This design was run with modified .lib files in place of the original ASAP7 PDK's. Gate delays, capacitances and power were changed (see the excerpt below), so these are not the results of the original ASAP7. The PDK's .lef, .gds and wire RC files are unchanged.

### src/rtl/vga_pkg.sv
// Shared definitions for the parametrised VGA timing controller:
// FSM and mode encodings, the per-pixel pipeline tag, default 640x480@60
// timing and the colour-bar lookup.
package vga_pkg;

  // Default 640x480@60 timing with a 25 MHz pixel clock
  localparam int DEF_H_ACTIVE = 640;
  localparam int DEF_H_FP     = 16;
  localparam int DEF_H_SYNC   = 96;
  localparam int DEF_H_BP     = 48;
  localparam int DEF_V_ACTIVE = 480;
  localparam int DEF_V_FP     = 10;
  localparam int DEF_V_SYNC   = 2;
  localparam int DEF_V_BP     = 33;

  // The test pattern is always eight bars across the visible line
  localparam int BAR_COUNT = 8;

  typedef enum logic [1:0] {
    ST_IDLE     = 2'd0,
    ST_RUN      = 2'd1,
    ST_STOPPING = 2'd2
  } vga_state_e;

  typedef enum logic {
    MODE_FB   = 1'b0,
    MODE_BARS = 1'b1
  } vga_mode_e;

  // Everything the output stage needs about one pixel slot; this travels
  // through the delay line so it lines up with the frame-buffer data.
  typedef struct packed {
    logic      active;
    logic      hs;
    logic      vs;
    vga_mode_e mode;
    logic [2:0] bar;    // {red_on, green_on, blue_on}
  } vid_tag_t;

  // Bar colour as on/off per channel; replicated to COLOR_W bits at the
  // output so the same table serves every colour depth.
  function automatic logic [2:0] bar_mask(input logic [2:0] idx);
    logic [2:0] m;
    case (idx)
      3'd0:    m = 3'b111;  // white
      3'd1:    m = 3'b110;  // yellow
      3'd2:    m = 3'b011;  // cyan
      3'd3:    m = 3'b010;  // green
      3'd4:    m = 3'b101;  // magenta
      3'd5:    m = 3'b100;  // red
      3'd6:    m = 3'b001;  // blue
      default: m = 3'b000;  // black
    endcase
    return m;
  endfunction

endpackage

### src/rtl/vga_delay_line.sv
// Fixed-depth shift register with an asynchronous reset value. DEPTH = 0
// degenerates to a wire so callers can absorb a zero-cycle memory latency.
module vga_delay_line #(
  parameter int WIDTH = 1,
  parameter int DEPTH = 1,
  parameter logic [WIDTH-1:0] RST_VAL = '0
) (
  input  logic             clk,
  input  logic             rst_n,
  input  logic [WIDTH-1:0] din,
  output logic [WIDTH-1:0] dout
);

  generate
    if (DEPTH == 0) begin : g_bypass
      assign dout = din;
    end else begin : g_pipe
      logic [WIDTH-1:0] stage_reg [DEPTH];

      // Shift one stage per clock; reset loads every stage with RST_VAL
      always_ff @(posedge clk or negedge rst_n) begin
        if (!rst_n) begin
          for (int i = 0; i < DEPTH; i++) stage_reg[i] <= RST_VAL;
        end else begin
          stage_reg[0] <= din;
          for (int i = 1; i < DEPTH; i++) stage_reg[i] <= stage_reg[i-1];
        end
      end

      assign dout = stage_reg[DEPTH-1];
    end
  endgenerate

endmodule

### src/rtl/vga_timing_ctrl_p.sv
// Parametrised VGA timing generator. Counters and decode run at cycle t,
// the frame-buffer address leaves at t+1, the memory answers RD_LAT cycles
// later and sync/enable/RGB leave together at t+2+RD_LAT.
module vga_timing_ctrl_p
  import vga_pkg::*;
#(
  parameter int   H_ACTIVE    = DEF_H_ACTIVE,
  parameter int   H_FP        = DEF_H_FP,
  parameter int   H_SYNC      = DEF_H_SYNC,
  parameter int   H_BP        = DEF_H_BP,
  parameter int   V_ACTIVE    = DEF_V_ACTIVE,
  parameter int   V_FP        = DEF_V_FP,
  parameter int   V_SYNC      = DEF_V_SYNC,
  parameter int   V_BP        = DEF_V_BP,
  parameter logic SYNC_POL    = 1'b0,
  parameter int   COLOR_W     = 4,
  parameter int   SRC_W       = 640,
  parameter int   SCALE_SHIFT = 0,
  parameter int   ADDR_W      = 19,
  parameter int   RD_LAT      = 1
) (
  input  logic                   CLK_25_I,
  input  logic                   RST_N_I,
  input  logic                   ENABLE_I,
  input  logic                   MODE_I,
  input  logic [3*COLOR_W-1:0]   VIDEO_PXL_I,
  output logic [ADDR_W-1:0]      ADDRESS_O,
  output logic                   FRAME_START_O,
  output logic [COLOR_W-1:0]     RED_O,
  output logic [COLOR_W-1:0]     GREEN_O,
  output logic [COLOR_W-1:0]     BLUE_O,
  output logic                   HSYNC_O,
  output logic                   VSYNC_O,
  output logic                   VIDEO_EN_O
);

  localparam int H_TOTAL = H_ACTIVE + H_FP + H_SYNC + H_BP;
  localparam int V_TOTAL = V_ACTIVE + V_FP + V_SYNC + V_BP;
  // One spare code so the sync end boundary is representable with zero porch
  localparam int HW = $clog2(H_TOTAL + 1);
  localparam int VW = $clog2(V_TOTAL + 1);

  localparam logic [HW-1:0] H_LAST    = HW'(H_TOTAL - 1);
  localparam logic [HW-1:0] H_ACT_END = HW'(H_ACTIVE);
  localparam logic [HW-1:0] HS_BEGIN  = HW'(H_ACTIVE + H_FP);
  localparam logic [HW-1:0] HS_END    = HW'(H_ACTIVE + H_FP + H_SYNC);
  localparam logic [VW-1:0] V_LAST    = VW'(V_TOTAL - 1);
  localparam logic [VW-1:0] V_ACT_END = VW'(V_ACTIVE);
  localparam logic [VW-1:0] VS_BEGIN  = VW'(V_ACTIVE + V_FP);
  localparam logic [VW-1:0] VS_END    = VW'(V_ACTIVE + V_FP + V_SYNC);

  localparam int BAR_W = H_ACTIVE / BAR_COUNT;
  localparam int TAG_W = $bits(vid_tag_t);

  // ---------------------------------------------------------------------
  // State and counters
  // ---------------------------------------------------------------------
  vga_state_e     state_reg, state_next;
  logic [HW-1:0]  h_cnt_reg, h_cnt_next;
  logic [VW-1:0]  v_cnt_reg, v_cnt_next;

  logic           running;
  logic           at_origin;
  logic           h_wrap;
  logic           v_wrap;
  logic           at_last;
  logic [HW-1:0]  h_adv;
  logic [VW-1:0]  v_adv;

  assign running   = (state_reg != ST_IDLE);
  assign at_origin = (h_cnt_reg == '0) && (v_cnt_reg == '0);
  assign h_wrap    = (h_cnt_reg == H_LAST);
  assign v_wrap    = (v_cnt_reg == V_LAST);
  assign at_last   = h_wrap && v_wrap;
  assign h_adv     = h_wrap ? '0 : h_cnt_reg + HW'(1);
  assign v_adv     = h_wrap ? (v_wrap ? '0 : v_cnt_reg + VW'(1)) : v_cnt_reg;

  // State register and raster counters
  always_ff @(posedge CLK_25_I or negedge RST_N_I) begin
    if (!RST_N_I) begin
      state_reg <= ST_IDLE;
      h_cnt_reg <= '0;
      v_cnt_reg <= '0;
    end else begin
      state_reg <= state_next;
      h_cnt_reg <= h_cnt_next;
      v_cnt_reg <= v_cnt_next;
    end
  end

  // Next state: stop requests only take effect on the last pixel of a frame
  always_comb begin
    state_next = state_reg;
    h_cnt_next = h_cnt_reg;
    v_cnt_next = v_cnt_reg;
    unique case (state_reg)
      ST_IDLE: begin
        h_cnt_next = '0;
        v_cnt_next = '0;
        if (ENABLE_I) state_next = ST_RUN;
      end
      ST_RUN: begin
        h_cnt_next = h_adv;
        v_cnt_next = v_adv;
        if (!ENABLE_I) state_next = ST_STOPPING;
      end
      ST_STOPPING: begin
        h_cnt_next = h_adv;
        v_cnt_next = v_adv;
        if (ENABLE_I)     state_next = ST_RUN;
        else if (at_last) state_next = ST_IDLE;
      end
      default: begin
        state_next = ST_IDLE;
        h_cnt_next = '0;
        v_cnt_next = '0;
      end
    endcase
  end

  // ---------------------------------------------------------------------
  // Decode at cycle t
  // ---------------------------------------------------------------------
  vga_mode_e  mode_reg;
  vga_mode_e  mode_now;
  logic [6:0] bar_thermo;
  logic [2:0] bar_idx;
  vid_tag_t   tag_now;
  logic [ADDR_W-1:0] addr_now;

  // Mode only changes hands at the frame origin so a frame is never split
  assign mode_now = at_origin ? vga_mode_e'(MODE_I) : mode_reg;

  // Bar boundaries as a thermometer code; avoids a divider on h
  for (genvar gi = 0; gi < BAR_COUNT - 1; gi++) begin : g_bar_edge
    localparam logic [HW-1:0] EDGE = HW'((gi + 1) * BAR_W);
    assign bar_thermo[gi] = (h_cnt_reg >= EDGE);
  end

  // Count thermometer ones to get the bar index
  always_comb begin
    bar_idx = '0;
    for (int i = 0; i < BAR_COUNT - 1; i++) begin
      bar_idx = bar_idx + {2'b00, bar_thermo[i]};
    end
  end

  // Per-pixel flags; everything is forced inactive while idle
  always_comb begin
    tag_now        = '0;
    tag_now.active = running && (h_cnt_reg < H_ACT_END) && (v_cnt_reg < V_ACT_END);
    tag_now.hs     = running && (h_cnt_reg >= HS_BEGIN) && (h_cnt_reg < HS_END);
    tag_now.vs     = running && (v_cnt_reg >= VS_BEGIN) && (v_cnt_reg < VS_END);
    tag_now.mode   = mode_now;
    tag_now.bar    = bar_mask(bar_idx);
  end

  // Scaled source address; arithmetic in ADDR_W bits gives the truncation
  assign addr_now = ADDR_W'(v_cnt_reg >> SCALE_SHIFT) * ADDR_W'(SRC_W)
                  + ADDR_W'(h_cnt_reg >> SCALE_SHIFT);

  // ---------------------------------------------------------------------
  // Stage 1 (t+1): address, frame pulse, pixel tag
  // ---------------------------------------------------------------------
  logic [ADDR_W-1:0] address_reg;
  logic              frame_start_reg;
  vid_tag_t          tag_s1_reg;

  // Register address/tag; address holds through blanking
  always_ff @(posedge CLK_25_I or negedge RST_N_I) begin
    if (!RST_N_I) begin
      address_reg     <= '0;
      frame_start_reg <= 1'b0;
      tag_s1_reg      <= '0;
      mode_reg        <= MODE_FB;
    end else begin
      if (tag_now.active) address_reg <= addr_now;
      frame_start_reg <= running && at_origin;
      tag_s1_reg      <= tag_now;
      mode_reg        <= mode_now;
    end
  end

  // ---------------------------------------------------------------------
  // Memory latency compensation (t+1+RD_LAT)
  // ---------------------------------------------------------------------
  vid_tag_t tag_d;

  vga_delay_line #(
    .WIDTH   (TAG_W),
    .DEPTH   (RD_LAT),
    .RST_VAL ('0)
  ) u_tag_delay (
    .clk   (CLK_25_I),
    .rst_n (RST_N_I),
    .din   (tag_s1_reg),
    .dout  (tag_d)
  );

  // ---------------------------------------------------------------------
  // Output stage (t+2+RD_LAT)
  // ---------------------------------------------------------------------
  logic [COLOR_W-1:0] red_next, green_next, blue_next;
  logic [COLOR_W-1:0] red_reg, green_reg, blue_reg;
  logic               hsync_reg, vsync_reg, video_en_reg;

  // Pick bar colour or memory data; blank outside the visible area
  always_comb begin
    red_next   = '0;
    green_next = '0;
    blue_next  = '0;
    if (tag_d.active) begin
      if (tag_d.mode == MODE_BARS) begin
        red_next   = {COLOR_W{tag_d.bar[2]}};
        green_next = {COLOR_W{tag_d.bar[1]}};
        blue_next  = {COLOR_W{tag_d.bar[0]}};
      end else begin
        red_next   = VIDEO_PXL_I[3*COLOR_W-1 -: COLOR_W];
        green_next = VIDEO_PXL_I[2*COLOR_W-1 -: COLOR_W];
        blue_next  = VIDEO_PXL_I[COLOR_W-1:0];
      end
    end
  end

  // Final register so sync, enable and colour change on the same edge
  always_ff @(posedge CLK_25_I or negedge RST_N_I) begin
    if (!RST_N_I) begin
      hsync_reg    <= ~SYNC_POL;
      vsync_reg    <= ~SYNC_POL;
      video_en_reg <= 1'b0;
      red_reg      <= '0;
      green_reg    <= '0;
      blue_reg     <= '0;
    end else begin
      hsync_reg    <= tag_d.hs ? SYNC_POL : ~SYNC_POL;
      vsync_reg    <= tag_d.vs ? SYNC_POL : ~SYNC_POL;
      video_en_reg <= tag_d.active;
      red_reg      <= red_next;
      green_reg    <= green_next;
      blue_reg     <= blue_next;
    end
  end

  assign ADDRESS_O     = address_reg;
  assign FRAME_START_O = frame_start_reg;
  assign HSYNC_O       = hsync_reg;
  assign VSYNC_O       = vsync_reg;
  assign VIDEO_EN_O    = video_en_reg;
  assign RED_O         = red_reg;
  assign GREEN_O       = green_reg;
  assign BLUE_O        = blue_reg;

endmodule
### config.mk
export PLATFORM = asap7
export DESIGN_NAME = vga_timing_ctrl_p
export DESIGN_NICKNAME = d
export VERILOG_FILES = /design/src/rtl/vga_pkg.sv /design/src/rtl/vga_delay_line.sv /design/src/rtl/vga_timing_ctrl_p.sv
export SDC_FILE = /design/constraint.sdc
export NUM_CORES = 1
export LEC_CHECK = 0
export CAP_MARGIN = 20
export CORE_AREA = 1 1 12.6 10.5
export CORNER = TC
export CTS_BUF_LIST = BUFx8_ASAP7_75t_R
export DETAILED_ROUTE_END_ITERATION = 10
export DIE_AREA = 0 0 13.6 11.5
export DONT_BUFFER_PORTS = 1
export PLACE_DENSITY = 0.8
export SYNTH_ARGS = -nofsm -noshare
export SYNTH_HDL_FRONTEND = slang
export SYNTH_SLANG_ARGS = --single-unit
export TC_NLDM_LIB_FILES = /design/modified/asap7sc7p5t_AO_RVT_TT_nldm_211120.lib /design/modified/asap7sc7p5t_INVBUF_RVT_TT_nldm_220122.lib /design/modified/asap7sc7p5t_OA_RVT_TT_nldm_211120.lib /design/modified/asap7sc7p5t_SIMPLE_RVT_TT_nldm_211120.lib /design/modified/asap7sc7p5t_SEQ_RVT_TT_nldm_220123.lib
### constraint.sdc
# times in ps, capacitances in fF
create_clock -name CLK_25_I -period 320 [get_ports CLK_25_I]
set_clock_uncertainty 5 [all_clocks]
set_input_delay 64 -clock CLK_25_I [delete_from_list [all_inputs] [get_ports CLK_25_I]]
set_output_delay 64 -clock CLK_25_I [all_outputs]
set_load 0.5 [all_outputs]
### asap7_excerpts/config.mk
# From asap7/config.mk (excerpt)
# The design's config.mk overrides what is set with ?=.
export DONT_USE_CELLS          = *x1p*_ASAP7* *xp*_ASAP7*
export DONT_USE_CELLS          += SDF* ICG*
export IO_PLACER_H             ?= M4
export IO_PLACER_V             ?= M5
export PLACE_DENSITY ?= 0.60
export MIN_ROUTING_LAYER       ?= M2
export MIN_CLK_ROUTING_LAYER   ?= M4
export MAX_ROUTING_LAYER       ?= M7
### asap7_excerpts/tech.lef
# From asap7/lef/asap7_tech_1x_201209.lef (excerpt)
LAYER M2
  TYPE ROUTING ;
  DIRECTION HORIZONTAL ;
  WIDTH 0.018 ;
  PITCH 0.045 0.036 ;
END M2
LAYER M3
  TYPE ROUTING ;
  DIRECTION VERTICAL ;
  PITCH 0.036 ;
  WIDTH 0.018 ;
END M3
LAYER M4
  TYPE ROUTING ;
  DIRECTION HORIZONTAL ;
  PITCH 0.048 ;
  WIDTH 0.024 ;
END M4
LAYER M5
  TYPE ROUTING ;
  DIRECTION VERTICAL ;
  PITCH 0.048 ;
  WIDTH 0.024 ;
END M5
LAYER M6
  TYPE ROUTING ;
  DIRECTION HORIZONTAL ;
  PITCH 0.064 ;
  WIDTH 0.032 ;
END M6
LAYER M7
  TYPE ROUTING ;
  DIRECTION VERTICAL ;
  PITCH 0.064 ;
  WIDTH 0.032 ;
  TYPE ROUTING ;
  DIRECTION VERTICAL ;
END M7
# From asap7/lef/asap7sc7p5t_28_R_1x_220121a.lef (excerpt)
SITE asap7sc7p5t
  CLASS CORE ;
  SIZE 0.054 BY 0.270 ;
END asap7sc7p5t
### asap7_excerpts/setRC.tcl
# From asap7/setRC.tcl (excerpt)
# Resistance in kohm and capacitance in fF, per um of wire. Final timing uses extracted values instead.
set_layer_rc -layer M2 -resistance 4.62311E-02 -capacitance 1.84542E-01
set_layer_rc -layer M3 -resistance 3.63251E-02 -capacitance 1.53955E-01
set_layer_rc -layer M4 -resistance 2.03083E-02 -capacitance 1.89434E-01
set_layer_rc -layer M5 -resistance 1.93005E-02 -capacitance 1.71593E-01
set_layer_rc -layer M6 -resistance 1.18619E-02 -capacitance 1.76146E-01
set_layer_rc -layer M7 -resistance 1.25311E-02 -capacitance 1.47030E-01
set_wire_rc -signal -resistance 3.23151E-02 -capacitance 1.73323E-01
set_wire_rc -clock -resistance 5.13971E-02 -capacitance 1.44549E-01
### asap7_excerpts/modified/cells.lib
/* modified .lib (not the original values) */
/* An excerpt, not the whole library; the values are the modified ones that the flow read. It holds,
   for a selection of cell families, the type with the most instances after synthesis of the first
   run. Some cells of the worst setup path after layout of the first run are included. Delay tables
   are given for some arcs of that path, cut to the rows and columns near its slews and loads. Where
   several tables fit an arc's edges, the slowest sets its delay; tables that set no delay on this
   path are left out. Further tables are examples, with their first few index points only. All files
   have the units and conditions of the first. Everything else is left out. */
/* /design/modified/asap7sc7p5t_AO_RVT_TT_nldm_211120.lib (modified) */
library (asap7sc7p5t_AO_RVT_TT_nldm_211120) {
  delay_model : table_lookup;
  capacitive_load_unit (1,ff);
  leakage_power_unit : "1pW";
  time_unit : "1ps";
  voltage_unit : "1V";
  nom_voltage : 0.7;
  lu_table_template (delay_template_7x7_x1) {
    variable_1 : input_net_transition;
    variable_2 : total_output_net_capacitance;
  }
  cell (AO21x1_ASAP7_75t_R) {
    area : 0.08748;
    leakage_power () {
      value : 53.3865;
    }
    pin (Y) {
      direction : output;
      function : "(A1 * A2) + (B)";
      timing () {
        related_pin : "A1";
        timing_sense : positive_unate;
        timing_type : combinational;
        cell_rise (delay_template_7x7_x1) {
          index_1 ("5, 10");
          index_2 ("0.72, 1.44, 2.88");
          values ( \
            "10.602, 12.6828, 16.464", \
            "11.3064, 13.3863, 17.164" \
          );
        }
      }
    }
    pin (A1) {
      direction : input;
      capacitance : 0.633868;
    }
    pin (A2) {
      direction : input;
      capacitance : 0.649823;
    }
    pin (B) {
      direction : input;
      capacitance : 0.65064;
    }
  }
}
/* /design/modified/asap7sc7p5t_INVBUF_RVT_TT_nldm_220122.lib (modified) */
library (asap7sc7p5t_INVBUF_RVT_TT_nldm_211120) {
  lu_table_template (delay_template_7x7_x1) {
    variable_1 : input_net_transition;
    variable_2 : total_output_net_capacitance;
  }
  cell (BUFx2_ASAP7_75t_R) {
    area : 0.0729;
    leakage_power () {
      value : 80.4913;
    }
    pin (Y) {
      direction : output;
      function : "A";
    }
    pin (A) {
      direction : input;
      capacitance : 0.673192;
    }
  }
  cell (BUFx6f_ASAP7_75t_R) {
    area : 0.1458;
    pin (Y) {
      direction : output;
      function : "A";
      timing () {
        related_pin : "A";
        timing_sense : positive_unate;
        timing_type : combinational;
        cell_fall (delay_template_7x7_x1) {
          index_1 ("5, 10");
          index_2 ("2.88, 5.76, 11.52, 23.04");
          values ( \
            "7.9279, 9.05215, 10.9321, 14.2876", \
            "8.8429, 9.9681, 11.8518, 15.2126" \
          );
        }
      }
    }
    pin (A) {
      direction : input;
      capacitance : 1.51562;
    }
  }
  cell (INVx1_ASAP7_75t_R) {
    area : 0.04374;
    leakage_power () {
      value : 21.9983;
    }
    pin (Y) {
      direction : output;
      function : "!A";
      timing () {
        related_pin : "A";
        timing_sense : negative_unate;
        timing_type : combinational;
        cell_rise (delay_template_7x7_x1) {
          index_1 ("5, 10, 20");
          index_2 ("0.72, 1.44, 2.88");
          values ( \
            "4.62779, 6.59364, 10.4356", \
            "5.82857, 7.78265, 11.5996", \
            "7.76744, 10.23, 14.1803" \
          );
        }
      }
    }
    pin (A) {
      direction : input;
      capacitance : 0.799707;
    }
  }
}
/* /design/modified/asap7sc7p5t_OA_RVT_TT_nldm_211120.lib (modified) */
library (asap7sc7p5t_OA_RVT_TT_nldm_211120) {
  lu_table_template (delay_template_7x7_x1) {
    variable_1 : input_net_transition;
    variable_2 : total_output_net_capacitance;
  }
  power_lut_template (power_template_7x7_x1) {
    variable_1 : input_transition_time;
    variable_2 : total_output_net_capacitance;
  }
  cell (OA211x2_ASAP7_75t_R) {
    area : 0.11664;
    pin (Y) {
      direction : output;
      function : "(A1 * B * C) + (A2 * B * C)";
      timing () {
        related_pin : "C";
        timing_sense : positive_unate;
        timing_type : combinational;
        when : "(A1 * A2 * B)";
        cell_fall (delay_template_7x7_x1) {
          index_1 ("5, 10, 20");
          index_2 ("1.44, 2.88");
          values ( \
            "35.1555, 39.0077", \
            "36.7155, 40.5901", \
            "39.9988, 43.8692" \
          );
        }
      }
    }
    pin (A1) {
      direction : input;
      capacitance : 0.419759;
    }
    pin (A2) {
      direction : input;
      capacitance : 0.444541;
    }
    pin (B) {
      direction : input;
      capacitance : 0.338678;
    }
    pin (C) {
      direction : input;
      capacitance : 0.34783;
    }
  }
  cell (OA21x2_ASAP7_75t_R) {
    area : 0.10206;
    leakage_power () {
      value : 96.0239;
    }
    pin (Y) {
      direction : output;
      function : "(A1 * B) + (A2 * B)";
      internal_power () {
        related_pin : "B";
        when : "(!A1 * A2)";
        rise_power (power_template_7x7_x1) {
          index_1 ("5, 10, 20");
          index_2 ("1.44, 2.88, 5.76");
          values ( \
            "0.193944, 0.203316, 0.212825", \
            "0.189809, 0.198899, 0.208651", \
            "0.185137, 0.189345, 0.199937" \
          );
        }
      }
    }
    pin (A1) {
      direction : input;
      capacitance : 0.477028;
    }
    pin (A2) {
      direction : input;
      capacitance : 0.503006;
    }
    pin (B) {
      direction : input;
      capacitance : 0.492482;
    }
  }
}
/* /design/modified/asap7sc7p5t_SIMPLE_RVT_TT_nldm_211120.lib (modified) */
library (asap7sc7p5t_SIMPLE_RVT_TT_nldm_211120) {
  lu_table_template (delay_template_7x7_x1) {
    variable_1 : input_net_transition;
    variable_2 : total_output_net_capacitance;
  }
  power_lut_template (power_template_7x7_x1) {
    variable_1 : input_transition_time;
    variable_2 : total_output_net_capacitance;
  }
  cell (AND2x4_ASAP7_75t_R) {
    area : 0.1458;
    pin (Y) {
      direction : output;
      function : "(A * B)";
      timing () {
        related_pin : "B";
        timing_sense : positive_unate;
        timing_type : combinational;
        cell_fall (delay_template_7x7_x1) {
          index_1 ("5, 10, 20, 40");
          index_2 ("2.88, 5.76");
          values ( \
            "16.8509, 19.6403", \
            "18.3569, 21.177", \
            "21.6985, 24.5126", \
            "27.5178, 30.3903" \
          );
        }
      }
    }
    pin (A) {
      direction : input;
      capacitance : 1.10465;
    }
    pin (B) {
      direction : input;
      capacitance : 1.06533;
    }
  }
  cell (AND3x1_ASAP7_75t_R) {
    area : 0.08748;
    leakage_power () {
      value : 54.4104;
    }
    pin (Y) {
      direction : output;
      function : "(A * B * C)";
    }
    pin (A) {
      direction : input;
      capacitance : 0.636935;
    }
    pin (B) {
      direction : input;
      capacitance : 0.597256;
    }
    pin (C) {
      direction : input;
      capacitance : 0.596473;
    }
  }
  cell (FAx1_ASAP7_75t_R) {
    area : 0.20412;
    leakage_power () {
      value : 95.4851;
    }
    pin (CON) {
      direction : output;
      function : "(!A * !B) + (!A * !CI) + (!B * !CI)";
      timing () {
        related_pin : "A";
        timing_sense : negative_unate;
        timing_type : combinational;
        when : "(!B * CI)";
        cell_fall (delay_template_7x7_x1) {
          index_1 ("10, 20, 40");
          index_2 ("2.88, 5.76, 11.52");
          values ( \
            "16.6783, 26.3128, 45.5404", \
            "18.1701, 27.8084, 47.0477", \
            "20.9947, 30.6449, 49.8911" \
          );
        }
      }
    }
    pin (SN) {
      direction : output;
      function : "(A * B * !CI) + (A * !B * CI) + (!A * B * CI) + (!A * !B * !CI)";
    }
    pin (A) {
      direction : input;
      capacitance : 1.75388;
    }
    pin (B) {
      direction : input;
      capacitance : 1.91684;
    }
    pin (CI) {
      direction : input;
      capacitance : 1.43468;
    }
  }
  cell (NAND2x1_ASAP7_75t_R) {
    area : 0.08748;
    leakage_power () {
      value : 36.4942;
    }
    pin (Y) {
      direction : output;
      function : "(!A) + (!B)";
    }
    pin (A) {
      direction : input;
      capacitance : 0.930772;
    }
    pin (B) {
      direction : input;
      capacitance : 0.930911;
    }
  }
  cell (NAND3x1_ASAP7_75t_R) {
    area : 0.16038;
    pin (Y) {
      direction : output;
      function : "(!A) + (!B) + (!C)";
      timing () {
        related_pin : "C";
        timing_sense : negative_unate;
        timing_type : combinational;
        cell_rise (delay_template_7x7_x1) {
          index_1 ("10, 20");
          index_2 ("0.72, 1.44");
          values ( \
            "11.5096, 13.7386", \
            "14.1704, 16.3002" \
          );
        }
      }
    }
    pin (A) {
      direction : input;
      capacitance : 1.21597;
    }
    pin (B) {
      direction : input;
      capacitance : 1.18471;
    }
    pin (C) {
      direction : input;
      capacitance : 1.13552;
    }
  }
  cell (NOR2x1_ASAP7_75t_R) {
    area : 0.08748;
    leakage_power () {
      value : 36.1076;
    }
    pin (Y) {
      direction : output;
      function : "(!A * !B)";
      timing () {
        related_pin : "A";
        timing_sense : negative_unate;
        timing_type : combinational;
        cell_rise (delay_template_7x7_x1) {
          index_1 ("5, 10");
          index_2 ("0.72, 1.44");
          values ( \
            "7.21701, 9.39869", \
            "8.38622, 10.5851" \
          );
        }
      }
    }
    pin (A) {
      direction : input;
      capacitance : 0.931265;
    }
    pin (B) {
      direction : input;
      capacitance : 0.945977;
    }
  }
  cell (OR2x2_ASAP7_75t_R) {
    area : 0.08748;
    pin (Y) {
      direction : output;
      function : "(A) + (B)";
      timing () {
        related_pin : "A";
        timing_sense : positive_unate;
        timing_type : combinational;
        cell_fall (delay_template_7x7_x1) {
          index_1 ("20, 40");
          index_2 ("1.44, 2.88");
          values ( \
            "17.7251, 19.9518", \
            "20.746, 22.9914" \
          );
        }
      }
    }
    pin (A) {
      direction : input;
      capacitance : 0.461112;
    }
    pin (B) {
      direction : input;
      capacitance : 0.473895;
    }
  }
  cell (OR3x1_ASAP7_75t_R) {
    area : 0.08748;
    leakage_power () {
      value : 49.3933;
    }
    pin (Y) {
      direction : output;
      function : "(A) + (B) + (C)";
    }
    pin (A) {
      direction : input;
      capacitance : 0.538273;
    }
    pin (B) {
      direction : input;
      capacitance : 0.503286;
    }
    pin (C) {
      direction : input;
      capacitance : 0.503547;
    }
  }
  cell (TIEHIx1_ASAP7_75t_R) {
    area : 0.04374;
    leakage_power () {
      value : 0.350733;
    }
    pin (H) {
      direction : output;
      function : "1";
    }
  }
  cell (XNOR2x2_ASAP7_75t_R) {
    area : 0.16038;
    leakage_power () {
      value : 122.999;
    }
    pin (Y) {
      direction : output;
      function : "(A * B) + (!A * !B)";
      timing () {
        related_pin : "A";
        timing_sense : positive_unate;
        timing_type : combinational;
        when : "B";
        cell_rise (delay_template_7x7_x1) {
          index_1 ("5, 10, 20");
          index_2 ("1.44, 2.88");
          values ( \
            "14.3002, 16.7136", \
            "15.0542, 17.4673", \
            "16.5223, 18.9274" \
          );
        }
      }
      internal_power () {
        related_pin : "B";
        when : "!A";
        rise_power (power_template_7x7_x1) {
          index_1 ("5, 10, 20");
          index_2 ("1.44, 2.88, 5.76");
          values ( \
            "0.592526, 0.60201, 0.61133", \
            "0.587736, 0.596826, 0.605805", \
            "0.580681, 0.589772, 0.599261" \
          );
        }
      }
    }
    pin (A) {
      direction : input;
      capacitance : 1.245;
    }
    pin (B) {
      direction : input;
      capacitance : 1.20365;
    }
  }
}
/* /design/modified/asap7sc7p5t_SEQ_RVT_TT_nldm_220123.lib (modified) */
library (asap7sc7p5t_SEQ_RVT_TT_nldm_220123) {
  lu_table_template (delay_template_7x7) {
    variable_1 : input_net_transition;
    variable_2 : total_output_net_capacitance;
  }
  power_lut_template (passive_power_template_7x1) {
    variable_1 : input_transition_time;
  }
  cell (DFFASRHQNx1_ASAP7_75t_R) {
    area : 0.37908;
    leakage_power () {
      value : 204.874;
    }
    pin (QN) {
      direction : output;
      function : "IQN";
      timing () {
        related_pin : "CLK";
        timing_sense : non_unate;
        timing_type : rising_edge;
        cell_fall (delay_template_7x7) {
          index_1 ("5, 10");
          index_2 ("0.72, 1.44, 2.88");
          values ( \
            "35.0519, 38.9491, 45.0348", \
            "36.1986, 40.1048, 46.1934" \
          );
        }
      }
    }
    pin (CLK) {
      direction : input;
      capacitance : 0.495302;
      internal_power () {
        when : "(!D * !RESETN * !SETN * !QN)";
        rise_power (passive_power_template_7x1) {
          index_1 ("5, 10");
          values ( \
            "0.349788, 0.345981" \
          );
        }
      }
    }
    pin (D) {
      direction : input;
      capacitance : 0.600997;
    }
    pin (RESETN) {
      direction : input;
      capacitance : 0.791575;
    }
    pin (SETN) {
      direction : input;
      capacitance : 1.15501;
    }
    ff (IQN,IQNN) {
      clear : "!SETN";
      clocked_on : "CLK";
      next_state : "!D";
      preset : "!RESETN";
    }
  }
}
(results with the modified .lib)
======== Cells and area after synthesis of the first run, for the excerpt's cell types ========
instances and area
  cell type                      number  area of all instances (um2)
  DFFASRHQNx1                    71      26.915
  INVx1                          60      2.624
  OA21x2                         31      3.164
  NAND2x1                        31      2.712
  AND3x1                         25      2.187
  BUFx2                          24      1.750
  AO21x1                         19      1.662
  XNOR2x2                        17      2.726
  NOR2x1                         17      1.487
  OR3x1                          16      1.400
  OR2x2                          15      1.312
  FAx1                           4       0.816
  OA211x2                        4       0.467
  NAND3x1                        2       0.321
  AND2x4                         1       0.146
  TIEHIx1                        1       0.044
  types not in the excerpt (19)  70      8.398
  total                          408     58.130

======== Slew, load and delay along the final worst setup path of the first run ========
Loads are pin plus wire capacitance. Wire resistance can move a delay away from a plain table lookup.
launch
  path type ............................... register to register
  launch clock arrival .................... 26.6 ps
arc by arc
  cell type    timing arc  edge in and out  input wire delay (ps)  slew at the input (ps)  fanout  load (fF)  arc delay (ps)  arrival at the output (ps)
  DFFASRHQNx1  CLK->QN     rise->fall       0.0                    9.4                     2       2.80       45.6            72.2
  BUFx3        A->Y        fall->fall       0.2                    25.5                    4       5.75       14.4            86.7
  BUFx6f       A->Y        fall->fall       1.0                    9.9                     6       5.96       9.4             97.1
  OR4x1        D->Y        fall->fall       1.5                    7.7                     2       2.85       30.8            129.4
  NAND2x2      B->Y        fall->rise       0.4                    19.2                    1       1.83       10.1            139.9
  FAx1         A->CON      rise->fall       0.1                    10.6                    4       3.24       17.8            157.9
  OR2x2        A->Y        fall->fall       0.3                    30.7                    2       1.47       19.3            177.6
  OR3x1        A->Y        fall->fall       0.1                    7.5                     1       0.45       16.2            193.8
  OA211x2      C->Y        fall->fall       0.0                    6.4                     2       2.18       37.5            231.4
  AND2x4       B->Y        fall->fall       0.2                    17.3                    2       1.75       19.6            251.2
  OR4x1        C->Y        fall->fall       0.2                    7.3                     1       1.23       25.5            276.9
  NAND3x1      C->Y        fall->rise       0.1                    11.6                    2       1.19       13.4            290.4
  OR2x2        A->Y        rise->rise       0.1                    16.5                    1       0.43       13.2            303.6
  OA211x2      C->Y        rise->rise       0.0                    4.5                     1       0.74       23.9            327.5
end of the path
  arrival time ............................ 327.6 ps
  required time ........................... 329.9 ps
  setup slack ............................. 2.3 ps

(results with the modified .lib)
==> results of run 1 <==
-- final timing paths --
kind	to	cells after the start	start	slack [ps]
min in group CLK_25_I	VSYNC_O	0	u_tag_delay.dout[4]	22
worst max-delay path	ADDRESS_O[18]	13	v_cnt_reg[3]	2
worst min register to register	VSYNC_O	0	u_tag_delay.dout[4]	22
worst max register to register	ADDRESS_O[18]	13	v_cnt_reg[3]	2
max in group asynchronous	HSYNC_O	0	RST_N_I	257
worst min-delay path	ADDRESS_O[18]	0	RST_N_I	17
-- area by class of cell --
cell class,count,area (um^2),share of cell area
tie,71,3.106,0.04679
tap,68,1.983,0.02988
timing repair buffer,25,2.391,0.03603
sequential,71,26.91,0.4055
inverter,60,2.654,0.03998
clock inverter,7,0.8602,0.01296
clock buffer,9,1.575,0.02373
multi-input combinational,251,26.89,0.4051
-- worst register-to-register path: stages (launching register included) --
cell and delay, ps:
DFFASRHQNx1_ASAP7_75t_R 46, BUFx3_ASAP7_75t_R 15, BUFx6f_ASAP7_75t_R 10, OR4x1_ASAP7_75t_R 32
NAND2x2_ASAP7_75t_R 11, FAx1_ASAP7_75t_R 18, OR2x2_ASAP7_75t_R 20, OR3x1_ASAP7_75t_R 16
OA211x2_ASAP7_75t_R 38, AND2x4_ASAP7_75t_R 20, OR4x1_ASAP7_75t_R 26, NAND3x1_ASAP7_75t_R 14
OR2x2_ASAP7_75t_R 13, OA211x2_ASAP7_75t_R 24
-- power groups by stage --
stage                     Combinational [mW]  Sequential [mW]  Clock [mW]
after floorplan                        0.115            0.339           0
after CTS                              0.122            0.338       0.229
after global placement                 0.121            0.341           0
final                                  0.121            0.337       0.227
after detailed placement               0.122            0.341           0
after global routing                   0.129            0.339       0.237
-- logic make-up after synthesis --
| group | after synthesis |
|---|---|
| AO/OA/AOI/OAI | 79 |
| XOR/XNOR | 28 |
| adder cells (fa/ha/maj) | 6 |
| buffers and inverters | 85 |
| flip-flops | 71 |
| other | 1 |
| AND/OR/NAND/NOR | 138 |
-- what timing repair did --
action / in CTS / in global routing
endpoints found under the setup margin: 1 / 2
resized for setup: 0 / 8
pin swaps: 0 / 19
hold buffers: 0 / 0
setup buffers: 1 / 7
endpoints found under the hold margin: 0 / 0
-- synth_stat cells, types with 2 or more instances --
cell / instances
OR3x1_ASAP7_75t_R: 16
NAND2x1_ASAP7_75t_R: 31
MAJx2_ASAP7_75t_R: 2
INVx1_ASAP7_75t_R: 60
AND4x1_ASAP7_75t_R: 9
XNOR2x2_ASAP7_75t_R: 17
XOR2x2_ASAP7_75t_R: 10
AND3x1_ASAP7_75t_R: 25
NAND3x1_ASAP7_75t_R: 2
OAI21x1_ASAP7_75t_R: 10
AND2x2_ASAP7_75t_R: 12
FAx1_ASAP7_75t_R: 4
AO32x1_ASAP7_75t_R: 2
AOI21x1_ASAP7_75t_R: 6
DFFASRHQNx1_ASAP7_75t_R: 71
BUFx2_ASAP7_75t_R: 24
NOR2x1_ASAP7_75t_R: 17
OR4x1_ASAP7_75t_R: 7
AO21x1_ASAP7_75t_R: 19
OA21x2_ASAP7_75t_R: 31
OA211x2_ASAP7_75t_R: 4
AO221x1_ASAP7_75t_R: 2
OR2x2_ASAP7_75t_R: 15
-- layer usage --
metal / track usage / vias up / routed length, um
M1: - / 1403 / -
M2: 0.1783 / 2055 / 345
M3: 0.1399 / 177 / 459
M4: 0.02822 / 30 / 94
M5: 0.01853 / 0 / 20
M6: 0 / 0 / 0
M7: 0 / - / 0
==> impl_summary.txt, run 1 <==
----------------------------------------------------
[Layout]
  Layout cell share with drive strength beyond 1 ... 0.2794
  Count of fill cells added during filler insertion ... 500
  Growth of design area from synthesis to finish ... 14.17%
  Layout Utilization ... 0.6256
  Count of placed standard cells in the final layout, fillers left out ... 562
  Highest-count cells in the layout ignoring fill and taps ... DFFASRHQNx1_ASAP7_75t_R (71), TIEHIx1_ASAP7_75t_R (71), INVx1_ASAP7_75t_R (59)
  Post-route design area ... 66.37 um^2
  Flip-flop count of the largest register, all copies and words added ... 19
  Count of inserted antenna diode cells ... 0
  Final net count ... 509

[Detailed routing]
  Post-DR vias/cell ... 6.521
  Final ANT Viol Nets ... 0
  Count of vias placed by the detailed router ... 3,665
  1st-pass router iterations ... 3
  DRC Markers ... 0
  Routed wire length ... 919 um
  Routed len/inst ... 1.635 um
  Number of DRC markers in iteration 0 ... 103

[Clocking]
  TritonCTS clock tree ... done
  Clock sinks ... 71
  Total number of H-tree levels ... 3
  TritonCTS buffer count ... 9
  Clock-pin slew on the worst setup and hold paths ... 10 ps
  Latest clock arrival within the worst-skew pair ... 27 ps
  CTS Buffer Depth ... 2
  Library cell used as clock root buffer ... BUFx8_ASAP7_75t_R

[Run status]
  Outcome ... complete, no violations

[Worst setup path]
  Kind of end point of the critical path ... register
  CP Buf/Inv Count ... 2
  Series of cell instances along the critical path ... BUFx3, BUFx6f, OR4x1, NAND2x2, FAx1, OR2x2, OR3x1, OA211x2, AND2x4, OR4x1, NAND3x1, OR2x2, OA211x2
  Slowest Stage Delay on Critical Path ... 46 ps
  Maximum fanout count along the critical path ... 6
  Critical path startpoint category ... register
  Worst path slowest cell ... DFFASRHQNx1_ASAP7_75t_R
  Worst EP required ... 330 ps
  Critical path class ... reg -> reg
  Category of cells accounting for the largest share of critical-path delay ... simple AND/OR/NAND/NOR gates
  Worst Path Arrival ... 328 ps

[Yosys]
  Number of instances in the synthesized netlist ... 408
  Number of synthesis warnings ... 1
  Share of Yosys cell area claimed by the top area cell type ... 0.4630
  Post-synthesis share of cell area spent on and, or, nand and nor gates ... 0.2165
  Post-synthesis compound-gate area fraction ... 0.1470
  Share of synthesized area occupied by flip-flops and latches ... 0.4630
  Dominant combinational cell family by area after synthesis ... simple AND/OR/NAND/NOR gates
  Cell area after technology mapping ... 58.13 um^2
  Cell accounting for the most synthesized area ... DFFASRHQNx1_ASAP7_75t_R
  Adder-cell share of the synthesized area ... 0.01856
  Share of flip-flops with an asynchronous set or reset after synthesis ... 1.000
  Main flop type after synthesis ... DFFASRHQNx1_ASAP7_75t_R
  Top post-synthesis cells by area ... DFFASRHQNx1_ASAP7_75t_R (46%), OA21x2_ASAP7_75t_R (5.4%), XNOR2x2_ASAP7_75t_R (4.7%), NAND2x1_ASAP7_75t_R (4.7%), INVx1_ASAP7_75t_R (4.5%)
  Number of different library cells in the post-synthesis netlist ... 35
  Avg Cell Area, Syn ... 0.1425 um^2
  Area share of xor/xnor cells in the synthesized design ... 0.07750
  Yosys reg bits ... 71

[Place]
  Dpl cell area ... 62.90 um^2
  DP Cell Count ... 538
  Port Buffers ... 0
  Total half-perimeter wirelength after legalization and detailed placement ... 664.8 um
  Place WS ... 0.9516 ps
  Weighted congestion at the end of routability-driven global placement ... 0.5730

[Worst hold path]
  Worst hold path class ... in -> async

[Pwr]
  Final Total Pwr ... 684.6 uW
  Fraction of power spent switching nets ... 0.2952
  P_sw ... 202.1 uW
  Clock share of power ... 0.331
  Part of the total power dissipated in sequential elements ... 0.492
  Leakage power ... 29.11 nW
  Internal power of the cells ... 482.5 uW
  Share of power burned in combinational logic ... 0.177
  Largest vdd supply drop ... 3.207 mV
  PD cells ... 10,320 mW/mm^2

[Floorplanning]
  Die Y-Extent ... 11.50 um
  Std cell rows ... 34
  Core Box Area ... 106.1 um^2
  Area of the die ... 156.4 um^2
  Initial Util ... 0.5480
  Boundary pin count ... 51
  Overall die width ... 13.60 um

[Timing]
  Slew Limit Fails ... 0
  Final critical delay including setup and external delays ... 317.7 ps
  Final hold slack ... 16.99 ps
  Final hold violation count ... 0
  Unrepaired setup endpoints after global routing ... yes
  Final number of setup-violating endpoints ... 0
  Final worst path period share ... 0.9929
  Slew @ Worst Pin ... 75.39 ps
  Final-layout setup total negative slack ... 0 ps
  Final worst-path setup slack ... 2.264 ps
  Max transition margin ... 0.7644
  Fmax ... 3147 MHz

[GRT]
  Grt ovf ... 0
  Total routing usage reported by global routing ... 0.07374
  Pin count of the biggest net entering global routing ... 72
  Wire length of the first global-routing pass ... 1520 um
  Via count of the first global-routing pass ... 3,248

[Flow run]
  Number of max-cap violations ... 0

----------------------------------------------------
(Power assumes the default switching activity.)
==> inputs of run 2 (changes only) <==
CORE_AREA = 2.5 2.5 14.1 12   (was 1 1 12.6 10.5)
DIE_AREA = 0 0 16.6 14.5   (was 0 0 13.6 11.5)
PLACE_DENSITY = 0.77   (was 0.8)
clock period = 330 ps   (was 320 ps; I/O delays follow)
(results with the modified .lib)
==> run 2 against run 1 <==
Cell area shrank 1.7%. Core utilization shrank 1.1 points. Worst hold slack gained 3.0 ps. Clock power shrank 4%. Non-clock buffer count shrank 9. Register-to-register slack gained 11 ps. Routed wire length grew 8.8%. Sequential share of layout area grew 0.71 points. Sequential power shrank 3%. Critical path type unchanged. Largest power group unchanged.
==> impl_summary.txt, run 2 (synthesis gave the netlist of run 1 again) <==
----------------------------------------------------
[Layout]
  Count of fill cells added during filler insertion ... 534 (+6.8%)
  Highest-count cells in the layout ignoring fill and taps ... DFFASRHQNx1_ASAP7_75t_R (71), TIEHIx1_ASAP7_75t_R (71), INVx1_ASAP7_75t_R (60)
  Count of inserted antenna diode cells ... 0 (unchanged)
  Layout Utilization ... 0.6149 (-0.01072)
  Growth of design area from synthesis to finish ... 12.22%
  Layout cell share with drive strength beyond 1 ... 0.2598 (-0.01956)
  Post-route design area ... 65.23 um^2 (-1.7%)
  Flip-flop count of the largest register, all copies and words added ... 19 (unchanged)
  Final net count ... 500 (-1.8%)

[Detailed routing]
  Routed wire length ... 1000 um (+8.8%)
  DRC Markers ... 0 (unchanged)
  Routed len/inst ... 1.808 um (+11%)
  Number of DRC markers in iteration 0 ... 181 (+76%)
  Final ANT Viol Nets ... 0 (unchanged)
  Count of vias placed by the detailed router ... 3,715 (+1.4%)
  1st-pass router iterations ... 4 (+1)
  Post-DR vias/cell ... 6.718 (+3.0%)

[Pwr]
  Leakage power ... 27.50 nW (-5.5%)
  Largest vdd supply drop ... 3.966 mV (+24%)
  Part of the total power dissipated in sequential elements ... 0.492 (about the same)
  PD cells ... 10,190 mW/mm^2 (-1.2%)
  Internal power of the cells ... 467.9 uW (-3.0%)
  Clock share of power ... 0.330 (about the same)
  Share of power burned in combinational logic ... 0.179 (+0.002)
  Fraction of power spent switching nets ... 0.2962 (+0.001013)
  P_sw ... 196.9 uW (-2.6%)
  Final Total Pwr ... 664.8 uW (-2.9%)

[Timing]
  Final number of setup-violating endpoints ... 0 (unchanged)
  Unrepaired setup endpoints after global routing ... no
  Slew @ Worst Pin ... 105.6 ps (+30.23 ps)
  Final hold slack ... 19.96 ps (+2.965 ps)
  Final critical delay including setup and external delays ... 316.6 ps (-1.144 ps)
  Final worst path period share ... 0.9594 (-0.03355)
  Fmax ... 3159 MHz (+0.36%)
  Max transition margin ... 0.6699 (-0.09447)
  Final-layout setup total negative slack ... 0 ps (unchanged)
  Slew Limit Fails ... 0 (unchanged)
  Final hold violation count ... 0 (unchanged)

[GRT]
  Wire length of the first global-routing pass ... 1636 um (+7.6%)
  Pin count of the biggest net entering global routing ... 72 (unchanged)
  Grt ovf ... 0 (unchanged)
  Total routing usage reported by global routing ... 0.05077 (-0.02296)
  Via count of the first global-routing pass ... 3,308 (+1.8%)

[Floorplanning]
  Std cell rows ... 34 (unchanged)
  Initial Util ... 0.5480 (unchanged)
  Boundary pin count ... 51 (unchanged)
  Core Box Area ... 106.1 um^2 (unchanged)
  Area of the die ... 240.7 um^2 (+54%)
  Overall die width ... 16.60 um (+22%)
  Die Y-Extent ... 14.50 um (+26%)

[Worst setup path]
  Slowest Stage Delay on Critical Path ... 44 ps (-2 ps)
  Worst Path Arrival ... 326 ps (-2 ps)
  Maximum fanout count along the critical path ... 15 (+9)
  Worst path slowest cell ... DFFASRHQNx1_ASAP7_75t_R
  Worst EP required ... 339 ps (+10 ps)
  Series of cell instances along the critical path ... BUFx6f, OR4x1, AO31x2, NAND2x1, FAx1, OR2x2, OR3x1, OA211x2, AND2x2, OR4x1, NAND3x1, OR2x2, OA211x2
  Critical path class ... reg -> reg
  Kind of end point of the critical path ... register
  Critical path startpoint category ... register

[Flow run]
  Number of max-cap violations ... 0 (unchanged)

[Clocking]
  Clock sinks ... 71 (unchanged)
  TritonCTS clock tree ... done
  Number of setup buffers added after CTS ... 0 (-1)
  CTS Buffer Depth ... 2 (unchanged)
  Cts hold-fix bufs ... 0 (unchanged)
  Post-cts resize count ... 0 (unchanged)
  Library cell used as clock root buffer ... BUFx8_ASAP7_75t_R
  Latest clock arrival within the worst-skew pair ... 29 ps (about the same)
  Clock-pin slew on the worst setup and hold paths ... 10 ps (about the same)
  TritonCTS buffer count ... 9 (unchanged)
  Total number of H-tree levels ... 3 (unchanged)

[Run status]
  Outcome ... complete, no violations

[Place]
  Port Buffers ... 0 (unchanged)
  Total half-perimeter wirelength after legalization and detailed placement ... 751 um (+13%)
  Dpl cell area ... 62.80 um^2 (-0.16%)
  Weighted congestion at the end of routability-driven global placement ... 0.5865 (+2.4%)

[Worst hold path]
  Worst hold path class ... in -> async

----------------------------------------------------
==> run 2: cell count changes in the layout (fill, tap and decap cells not counted), sizes merged <==
cell,previous run,this run
BUF,34,25
==> run 2: final timing paths <==
check / startpoint / to / slack, ps / cells after the start
min in group CLK_25_I: u_tag_delay.dout[4] / VSYNC_O / 20 / 0
max reg2reg: v_cnt_reg[5] / ADDRESS_O[18] / 13 / 13
min reg2reg: u_tag_delay.dout[4] / VSYNC_O / 20 / 0
min: RST_N_I / ADDRESS_O[18] / 20 / 0
max: v_cnt_reg[5] / ADDRESS_O[18] / 13 / 13
max in group asynchronous: RST_N_I / HSYNC_O / 260 / 0
==> run 2: power by group through the flow <==
stage | Sequential [mW] | Combinational (mW) | Clock [mW]
finish | 0.327 | 0.119 | 0.219
global route | 0.329 | 0.127 | 0.229
CTS | 0.327 | 0.121 | 0.222
detailed placement | 0.331 | 0.120 | 0
global placement | 0.331 | 0.120 | 0
floorplan | 0.329 | 0.111 | 0
==> run 2: worst max-delay path, delay by kind of cell (launching register included) <==
kind,cells,cell delay (ps)
buffers and inverters,1,13
AND/OR/NAND/NOR,8,146
AO/OA/AOI/OAI,3,74
adder cells (fa/ha/maj),1,18
flip-flops,1,44
==> run 2: per-stage QoR <==
stage | std cells | worst slack (ps)
CTS | 553 | 15.14
detailed placement | 537 | 16.49
finish | 553 | 13.41
global route | 553 | 4.043
floorplan | 478 | 5.736
global placement | 537 | 21.79
==> run 2: area by class of cell <==
cell class / instances / area, um^2 / area share
clock buffer: 9 / 1.575 / 0.02414
clock inverter: 7 / 0.8602 / 0.01319
inverter: 60 / 2.624 / 0.04023
multi-input combinational: 251 / 26.71 / 0.4095
sequential: 71 / 26.91 / 0.4126
tap: 68 / 1.983 / 0.03040
tie: 71 / 3.106 / 0.04761
timing repair buffer: 16 / 1.458 / 0.02235
==> run 2: layer usage <==
metal  wire, um  vias up  track usage
M7            0        -            0
M6            0        0            0
M5           33        0      0.01717
M4           98       33      0.01593
M3          469      239      0.09368
M2          399     2057       0.1214
M1            -     1386            -
==> inputs of run 3 (changes only) <==
MAX_ROUTING_LAYER = M5   (was default)
(results with the modified .lib)
==> run 3 against run 2 <==
Via count decreased by 4.0%. Clock power about the same. Non-clock buffer count decreased by 1. Combinational power about the same. Global-route usage increased by 1.6 points. Flip-flop and latch count unchanged. Core utilization decreased by 0.082 points. Routed wire length decreased by 0.90%. Register-to-register slack got worse by 2 ps. Critical path type unchanged. Critical endpoint unchanged. Largest cell class unchanged. Largest power group unchanged. Highest routed layer unchanged.
==> impl_summary.txt, run 3 (synthesis gave the netlist of run 1 again) <==
----------------------------------------------------
[Run status]
  Outcome ... complete, no violations

[Timing]
  Fmax ... 3137 MHz (-0.70%)
  Slew @ Worst Pin ... 81.22 ps (-24.40 ps)
  Final hold violation count ... 0 (unchanged)
  Unrepaired setup endpoints after global routing ... no
  Final number of setup-violating endpoints ... 0 (unchanged)
  Final-layout setup total negative slack ... 0 ps (unchanged)
  Final critical delay including setup and external delays ... 318.8 ps (+2.229 ps)
  Final worst path period share ... 0.9661 (+0.006754)
  Max transition margin ... 0.7462 (+0.07625)
  Slew Limit Fails ... 0 (unchanged)

[Worst setup path]
  Worst R2R Setup Slack ... 11 ps (-2 ps)
  Worst R2R Start ... v_cnt_reg[5]
  FF-to-FF path depth ... 13 (unchanged)
  Worst path slowest cell ... DFFASRHQNx1_ASAP7_75t_R
  Series of cell instances along the critical path ... BUFx6f, OR4x1, AO31x2, NAND2x1, FAx1, OR2x2, OR3x1, OA211x2, AND2x2, OR4x1, NAND3x1, OR2x2, OA211x2
  Worst Path Arrival ... 329 ps (+3 ps)
  Category of cells accounting for the largest share of critical-path delay ... simple AND/OR/NAND/NOR gates
  Endpoint of the lowest-slack register-to-register path ... ADDRESS_O[18]
  Critical path startpoint category ... register
  Maximum fanout count along the critical path ... 15 (unchanged)
  Kind of end point of the critical path ... register
  Worst EP required ... 340 ps (about the same)
  Slowest Stage Delay on Critical Path ... 45 ps (about the same)
  CP Buf/Inv Count ... 1 (unchanged)
  Critical path class ... reg -> reg

[Flow run]
  Number of max-cap violations ... 0 (unchanged)

[GRT]
  Via count of the first global-routing pass ... 3,282 (-0.79%)
  Pin count of the biggest net entering global routing ... 72 (unchanged)
  Total routing usage reported by global routing ... 0.06629 (+0.01552)
  Wire length of the first global-routing pass ... 1619 um (-1.0%)
  Grt ovf ... 0 (unchanged)

[Detailed routing]
  Number of DRC markers in iteration 0 ... 128 (-29%)
  Routed wire length ... 991 um (-0.90%)
  Post-DR vias/cell ... 6.464 (-3.8%)
  Count of vias placed by the detailed router ... 3,568 (-4.0%)
  DRC Markers ... 0 (unchanged)
  Routed len/inst ... 1.795 um (-0.72%)
  Final ANT Viol Nets ... 0 (unchanged)
  1st-pass router iterations ... 7 (+3)

[Place]
  Weighted congestion at the end of routability-driven global placement ... 0.6354 (+8.3%)
  Total half-perimeter wirelength after legalization and detailed placement ... 744.6 um (-0.85%)
  Port Buffers ... 0 (unchanged)

[Floorplanning]
  Die Y-Extent ... 14.50 um (unchanged)
  Area of the die ... 240.7 um^2 (unchanged)
  Std cell rows ... 34 (unchanged)
  Boundary pin count ... 51 (unchanged)
  Overall die width ... 16.60 um (unchanged)
  Initial Util ... 0.5480 (unchanged)
  Core Box Area ... 106.1 um^2 (unchanged)

[Clocking]
  Total number of H-tree levels ... 3 (unchanged)
  CTS Buffer Depth ... 2 (unchanged)
  Latest clock arrival within the worst-skew pair ... 28 ps (about the same)
  Cts hold-fix bufs ... 0 (unchanged)
  Library cell used as clock root buffer ... BUFx8_ASAP7_75t_R
  Clock sinks ... 71 (unchanged)
  Clock-pin slew on the worst setup and hold paths ... 10 ps (about the same)
  TritonCTS buffer count ... 9 (unchanged)
  TritonCTS clock tree ... done
  Number of setup buffers added after CTS ... 0 (unchanged)
  Post-cts resize count ... 0 (unchanged)

[Layout]
  Flip-flop count of the largest register, all copies and words added ... 19 (unchanged)
  Layout Utilization ... 0.6141 (-0.0008240)
  Growth of design area from synthesis to finish ... 12.07%
  Layout cell share with drive strength beyond 1 ... 0.2583 (-0.001529)
  Final net count ... 499 (-0.20%)
  Count of inserted antenna diode cells ... 0 (unchanged)
  Highest-count cells in the layout ignoring fill and taps ... DFFASRHQNx1_ASAP7_75t_R (71), TIEHIx1_ASAP7_75t_R (71), INVx1_ASAP7_75t_R (60)

[Worst hold path]
  Worst hold path class ... in -> async

[Pwr]
  PD cells ... 10,210 mW/mm^2 (+0.17%)
  Leakage power ... 27.38 nW (-0.45%)
  Largest vdd supply drop ... 3.867 mV (-2.5%)

----------------------------------------------------
## run 3: cell count changes in the layout (fill, tap and decap cells not counted), sizes merged
cell and delta:
BUF -1
## run 3: metrics by stage
step	hold slack (ps)	worst slack (ps)	power, mW	instance area, um^2	std cells
final	19.33	11.18	0.6651	65.14	552
after global placement	22.17	21.10	0.4502	62.71	536
after floorplan	22.04	5.736	0.4405	61.19	478
after detailed placement	23.02	15.33	0.4519	62.71	536
after global routing	18.96	3.653	0.6871	65.14	552
after CTS	20.72	13.36	0.6712	65.14	552
## run 3: layout make-up
type                            instances  area [um^2]
Clock buffer                            9        1.575
Clock inverter                          7       0.8602
Timing Repair Buffer                   15        1.371
Tap cell                               68        1.983
Tie cell                               71        3.106
Multi-Input combinational cell        251        26.71
Inverter                               60        2.624
Sequential cell                        71        26.91
Fill cell                             544        40.94
## run 3: power by group
| part | leakage (nW) | switching (mW) | internal (mW) |
|---|---|---|---|
| Clock | 1.60 | 0.118 | 0.101 |
| Sequential | 8.27 | 0.0188 | 0.308 |
| Combinational | 17.5 | 0.0602 | 0.0585 |
## run 3: metal layers
metal,routed length (um),up-vias,share of wire,track usage
M4,96,30,0.097,0.01754
M1,-,1384,-,-
M7,0,-,0,-
M5,31,0,0.031,0.01733
M3,454,190,0.46,0.09268
M2,409,1964,0.41,0.1215
M6,0,0,0,-
## run 3: how the worst max path moves through the flow
stage | to | cells after the start | slack [ps] | from
after floorplan | ADDRESS_O[18] | 14 | 6 | v_cnt_reg[5]
after global placement | ADDRESS_O[18] | 13 | 21 | v_cnt_reg[5]
after detailed placement | ADDRESS_O[18] | 13 | 15 | v_cnt_reg[5]
after CTS | ADDRESS_O[18] | 13 | 13 | v_cnt_reg[5]
after global routing | ADDRESS_O[18] | 13 | 4 | v_cnt_reg[5]
final | ADDRESS_O[18] | 13 | 11 | v_cnt_reg[5]
